### config.mk
export PLATFORM = ihp-sg13g2
export DESIGN_NAME = hc595_serializer
export DESIGN_NICKNAME = d
export VERILOG_FILES = /design/src/rtl/hc595_serializer.sv
export SDC_FILE = /design/constraint.sdc
export NUM_CORES = 1
export LEC_CHECK = 0
export ABC_AREA = 1
export BUFFER_PORTS_ARGS = -buffer_cell sg13g2_buf_2
export CORE_MARGIN = 20
export CORE_UTILIZATION = 50
export DETAILED_ROUTE_END_ITERATION = 12
export PLACE_DENSITY_LB_ADDON = 0.15
export SLEW_MARGIN = 20
export SYNTH_ARGS = -nofsm -noshare
export SYNTH_HDL_FRONTEND = slang
export SYNTH_SLANG_ARGS = --single-unit
export TNS_END_PERCENT = 20
### constraint.sdc
create_clock -name clk -period 2.45 [get_ports clk]
set_input_delay 0.49 -clock clk [delete_from_list [all_inputs] [get_ports clk]]
set_output_delay 0.49 -clock clk [all_outputs]
set_load 0.03 [all_outputs]
### src/rtl/hc595_serializer.sv
// Serialises {seg,sel} words MSB-first into two cascaded 74HC595s, then pulses STCP.
// A single pending slot holds the newest word that arrives while a frame is running.
module hc595_serializer #(
    parameter int DIV   = 2,
    parameter int WIDTH = 16
) (
    input  logic             clk,
    input  logic             rst_n,
    input  logic [WIDTH-1:0] din,
    input  logic             din_vld,
    output logic             ds,
    output logic             shcp,
    output logic             stcp,
    output logic             busy
);

    localparam int BW = (WIDTH > 1) ? $clog2(WIDTH) : 1;
    localparam logic [7:0]    DIV_LAST = 8'(DIV - 1);
    localparam logic [BW-1:0] BIT_LAST = BW'(WIDTH - 1);

    typedef enum logic [1:0] {
        IDLE,
        SHIFT,
        LATCH
    } state_t;

    state_t           state;
    logic [WIDTH-1:0] sreg;
    logic [WIDTH-1:0] pend_reg;
    logic             pend_flag;
    logic [7:0]       div_cnt;
    logic             phase;
    logic [BW-1:0]    bit_cnt;

    assign ds = sreg[WIDTH-1];

    always_ff @(posedge clk or negedge rst_n) begin
        if (!rst_n) begin
            state     <= IDLE;
            sreg      <= '0;
            pend_reg  <= '0;
            pend_flag <= 1'b0;
            div_cnt   <= '0;
            phase     <= 1'b0;
            bit_cnt   <= '0;
            shcp      <= 1'b0;
            stcp      <= 1'b0;
            busy      <= 1'b0;
        end else begin
            // Strobes during a frame (including the last LATCH cycle) overwrite the pending slot
            if (din_vld && state != IDLE) begin
                pend_reg  <= din;
                pend_flag <= 1'b1;
            end

            case (state)
                IDLE: begin
                    if (din_vld || pend_flag) begin
                        sreg      <= din_vld ? din : pend_reg;
                        pend_flag <= 1'b0;
                        state     <= SHIFT;
                        div_cnt   <= '0;
                        phase     <= 1'b0;
                        bit_cnt   <= '0;
                        shcp      <= 1'b0;
                        busy      <= 1'b1;
                    end
                end

                SHIFT: begin
                    if (div_cnt == DIV_LAST) begin
                        div_cnt <= '0;
                        if (!phase) begin
                            phase <= 1'b1;
                            shcp  <= 1'b1;
                        end else begin
                            // Falling SHCP edge ends the bit; next bit appears on DS together with it
                            phase <= 1'b0;
                            shcp  <= 1'b0;
                            sreg  <= {sreg[WIDTH-2:0], 1'b0};
                            if (bit_cnt == BIT_LAST) begin
                                bit_cnt <= '0;
                                stcp    <= 1'b1;
                                state   <= LATCH;
                            end else begin
                                bit_cnt <= bit_cnt + BW'(1);
                            end
                        end
                    end else begin
                        div_cnt <= div_cnt + 8'd1;
                    end
                end

                LATCH: begin
                    if (div_cnt == DIV_LAST) begin
                        div_cnt <= '0;
                        stcp    <= 1'b0;
                        busy    <= 1'b0;
                        state   <= IDLE;
                    end else begin
                        div_cnt <= div_cnt + 8'd1;
                    end
                end

                default: state <= IDLE;
            endcase
        end
    end

endmodule
== Word-level counts from Yosys, hierarchy flattened ==
Index checks and enable logic that the tools add are counted.

* Add/sub/neg operators: 2
* Multipliers: 0
* Div/mod/pow operators: 0
* Order comparisons: 0
* Equal/unequal tests: 9
* Shift-type cells: 0
* Multiplexer cells: 33
* Bitwise operators: 0
* Reduce and logical (&&, ||, !) cells: 15

{| class="wikitable"
|+ Operator list
! operator !! count
|-
| 16-bit 2-to-1 mux || 4
|-
| 16-bit one-hot mux with 2 select lines || 1
|-
| 4-bit 2-to-1 mux || 4
|-
| 8-bit 2-to-1 mux || 2
|-
| 8-bit one-hot mux with 2 select lines || 1
|-
| 1-bit 2-to-1 mux || 11
|-
| 2-bit 2-to-1 mux || 5
|-
| 2-bit != test (second input constant) || 5
|-
| 5-bit AND reduction || 2
|-
| 2-bit nonzero test || 5
|-
| 8-bit by 1-bit adder with 8-bit output (second input constant) || 1
|-
| 8-bit by 1-bit equality test with 1-bit output (second input constant) || 1
|-
| 4-bit one-hot mux with 2 select lines || 1
|-
| 1-bit one-hot mux with 2 select lines || 3
|-
| 2-bit one-hot mux with 3 select lines || 1
|-
| 3-bit AND reduction || 2
|-
| 4-bit by 1-bit adder with 4-bit output (second input constant) || 1
|-
| 4-bit equality test (second input constant) || 1
|-
| 4-bit AND reduction || 1
|-
| 2-bit by 1-bit equality test with 1-bit output (second input constant) || 1
|-
| 2-bit equality test (second input constant) || 1
|-
| 2-bit zero test || 1
|-
| 2-bit AND reduction || 1
|-
| 2-bit OR reduction || 1
|-
| other kinds (2) || 2
|}

* Register bits after elaboration: 50
* Bits in latches: 0
* Memory bits (writable): 0
* Memory bits (read-only): 0
* Bits of input ports: 19
* Output and inout bits: 4
* Word-level logic and storage cells: 68
* Memories kept: 0

== Logic depth before layout (Yosys ltp) ==
* Word-level depth: 5
* Depth in mapped cells: 10
* Depth with buffers taken out: 9

== Least setup slack after synthesis ==
Ideal clock, no wire load.

* Path kind: in2reg
* Start point: in din_vld
* End point: reg pend_reg[10]
* Library setup time: 0.128 ns
* Arrival: 1.114 ns
* Slack: 1.208 ns
* Stages: 6
* Path buffers: 3
* Cells stage by stage: buf_2 buf_2 nor2b_1 buf_2 nand2_1 o21ai_1

* Word-level cells in the longest chain between the ends: 1

{| class="wikitable"
|+ RTL lines
! what !! RTL line !! RTL
|-
| start: declaration || 10 || <nowiki>input logic din_vld,</nowiki>
|-
| 1-bit logical AND || 51 || <nowiki>if (din_vld && state != IDLE) begin</nowiki>
|-
| end signal: assignment || 52 || <nowiki>pend_reg <= din;</nowiki>
|-
| end: declaration || 29 || <nowiki>logic [WIDTH-1:0] pend_reg;</nowiki>
|}

No other way between the ends.
A chain may end at the register's enable or synchronous reset.

== Worst setup path in the final report ==
* Start point: reg div_cnt[0]
* End point: reg sreg[10]

* Word-level cells in the longest chain between the ends: 3

{| class="wikitable"
|+ RTL lines
! what !! RTL line !! RTL
|-
| start: declaration || 31 || <nowiki>logic [7:0] div_cnt;</nowiki>
|-
| start signal: assignment || 90 || <nowiki>div_cnt <= div_cnt + 8'd1;</nowiki>
|-
| start signal: assignment || 101 || <nowiki>div_cnt <= div_cnt + 8'd1;</nowiki>
|-
| 8-bit by 1-bit equality test with 1-bit output || 71 || <nowiki>if (div_cnt == DIV_LAST) begin</nowiki>
|-
| 2-bit != test (no source line) || - ||
|-
| 4-bit AND reduction (no source line) || - ||
|-
| end signal: assignment || 59 || <nowiki>sreg <= din_vld ? din : pend_reg;</nowiki>
|-
| end signal: assignment || 80 || <nowiki>sreg <= {sreg[WIDTH-2:0], 1'b0};</nowiki>
|-
| end: declaration || 28 || <nowiki>logic [WIDTH-1:0] sreg;</nowiki>
|}

No other way between the ends.

==> summary.md <==
| Metric | Value |
|---|---|
| Outcome | `finished clean` |
| Synth unique cells | `19` |
| Critical path arrival | `1.65 ns` |
| Top Metal Used | `Metal4` |
| CP endpoint kind | `flip-flop` |
| DR vias | `2064` |
| Die X-Extent | `137 um` |
| Number of global-route vias before repair | `2162` |
| GRT Total Usage | `6.10%` |
| Clock Skews | `0.00475 ns` |
| Final TNS setup | `0 ns` |
| RSZ-0062 raised after global routing | `no` |
| First-pass GRT wire length | `12600 um` |
| PostCTS Resize Cnt | `0` |
| WS Path Type | `flip-flop to flip-flop` |
| H-tree depth | `3` |
| Drt pass-1 iters | `4` |
| Post-DP HPWL | `5710 um` |
| Sequential-to-total area share from yosys stat | `52.4%` |
| Critical-path cell list | `inv_1, nor2_1, nand2_1, nor2_2, nor2b_2, nor3_1, buf_1, nand3_1, nand2_1` |
| Crit Path Max Fanout | `8` |
| Metal2 WL | `between 4000 and 5000 um` |
| Minimum clock period | `1.53 ns` |
| Max incr delay on CP | `about 0.43 ns` |
| CTS Buf Count | `9` |
| Syn-to-layout area delta | `9.04%` |
| Residual DRC count | `0` |
| DIE AREA | `18700 um2` |
| Worst-Margin Slew | `approximately 0.54 ns` |
| Pwr Density | `a little under 600 nW/um2` |
| Drt first-iter violations | `a little under 100` |
| Final Hold Fails | `0` |
| Metal4 wire len | `221 um` |
| GRT overflow | `0` |
| Die height | `between 100 and 150 um` |
| Largest net degree at the start of global routing | `9` |
| DR WL/cell | `20.7 um` |
| Nets | `377` |
| Endpoints failing setup | `0` |
| Worst hold path class | `flip-flop to flip-flop` |
| Core Area | `8750 um2` |
| Syn Nets | `333` |
| Worst-path clk slew | `0.05 ns` |
| Top-area cell type share of the netlist area | `52.4%` |
| Critical Path RT | `2.57 ns` |
| Post-CTS Setup Bufs | `0` |
| Hold path cells | `2` |
| Synthesized area | `4680 um2` |
| CTS tree | `done` |
| Synthesis Warnings | `1` |
| Max VDD drop | `6.47 mV` |
| Number of diodes | `0` |
| Fin util | `58.3%` |
| Clock latency on the worst-skew pair | `between 0.2 and 0.25 ns` |
| Num rows | `24` |
| I/O pin cnt | `23` |
| Setup crit start kind | `flip-flop` |
| Slew headroom | `78.4%` |
| Hold-fix buffers, CTS | `0` |
| Fin Hold WS | `0.293 ns` |
| Drt total wl | `roughly 7500 um` |
| GP Congestion | `0.482` |
| Avg Vias per Cell | `5.70` |
| Cell count after synthesis | `314` |
| Max-fanout violation count | `0` |
| #FFs+latches synth | `50` |
| Initial antenna violation count | `0` |
| Max_cap viols | `0` |
| Metal3 Wirelength | `3090 um` |
| Initial Utilization | `53.4%` |
| PortBufs | `22` |
| Fmax | `~0.65 GHz` |
| CP max-delay cell | `nor3_1` |
| Commonest cells after routing, fill and taps aside | `nand2_1 (82), dfrbpq_1 (50), inv_1 (38)` |
| Final period util | `62.4%` |
| Yosys top cell by area | `dfrbpq_1` |
| Top cells by area, synth | `dfrbpq_1 (52%), nand2_1 (13%), o21ai_1 (6.8%)` |
| CTS Sinks | `50` |
| Most common cell after layout, fill and taps aside | `nand2_1` |
| R2R depth | `9` |
| Final ANT Viol Nets | `0` |
| Cell mode on critical path | `nand2_1` |
| Slew Viols, Final | `0` |
| N_taps | `0` |
| Leakage | `0.247 uW` |
| Longest Clk Path Bufs | `2` |
| Share of cells above drive strength 1 | `10.5%` |
| Synth Area per Inst | `approximately 15 um2` |
| CTS root buffer | `buf_4` |
[worst paths after layout]
check / startpoint / to / slack (ns)
max: div_cnt[0] / sreg[10] / 0.92
max reg2reg: div_cnt[0] / sreg[10] / 0.92
min in group asynchronous: rst_n / phase / 0.46
max in group asynchronous: rst_n / pend_reg[5] / 1.45
min reg2reg: sreg[3] / sreg[3] / 0.29
min: sreg[3] / sreg[3] / 0.29
[worst max-delay path, delay by kind of cell (launching register included)]
family | cells | cell delay (ns)
buffers and inverters | 2 | 0.33
AND/OR/NAND/NOR | 7 | 0.87
flip-flops | 1 | 0.22
[final cells by class]
| class | count | area, um2 |
|---|---|---|
| Inverter | 33 | 181 |
| Clock buffer | 9 | 131 |
| Multi-Input combinational cell | 217 | 1920 |
| Fill cell | 498 | 3650 |
| Sequential cell | 50 | 2450 |
| Clock inverter | 6 | 32.7 |
| Timing Repair Buffer | 47 | 381 |
[logic make-up after synthesis]
kind of cell	after synthesis	synth area share [%]
simple gates	160	27.2
flops	50	52.4
compound gates	42	8.15
buf+inv	47	6.48
mux	15	5.82
[routing by layer]
metal | vias to the layer above | global-route usage, %
Metal1 | 1139 | -
Metal2 | 885 | 15.2
Metal3 | 40 | 9.50
Metal4 | 0 | 0.358
Metal5 | - | 0
[Yosys cell counts]
library cell / instances
a21oi_1: 7
and3_1: 1
buf_1: 3
buf_2: 11
dfrbpq_1: 50
inv_1: 32
inv_2: 1
mux2_1: 15
nand2_1: 82
nand2b_1: 3
nand3_1: 26
nand3b_1: 1
nand4_1: 2
nor2_1: 31
nor2_2: 5
nor2b_1: 3
nor2b_2: 1
nor3_1: 5
o21ai_1: 35
[stage by stage]
step | power (uW) | worst slack (ns) | std cells | area (um2)
after floorplan | 2440 | 1.21 | 314 | 4680
after global placement | 2680 | 0.763 | 347 | 4940
after detailed placement | 2700 | 0.747 | 347 | 4940
after CTS | 3020 | 0.914 | 362 | 5100
after global routing | 3200 | 0.736 | 362 | 5100
final | 3010 | 0.921 | 362 | 5100
[where the power goes]
group / internal [uW] / switching (uW)
Clock: 143 / 181
Combinational: 409 / 628
Sequential: 1550 / 95.0
Note: power is estimated with default switching activity, not from simulation.
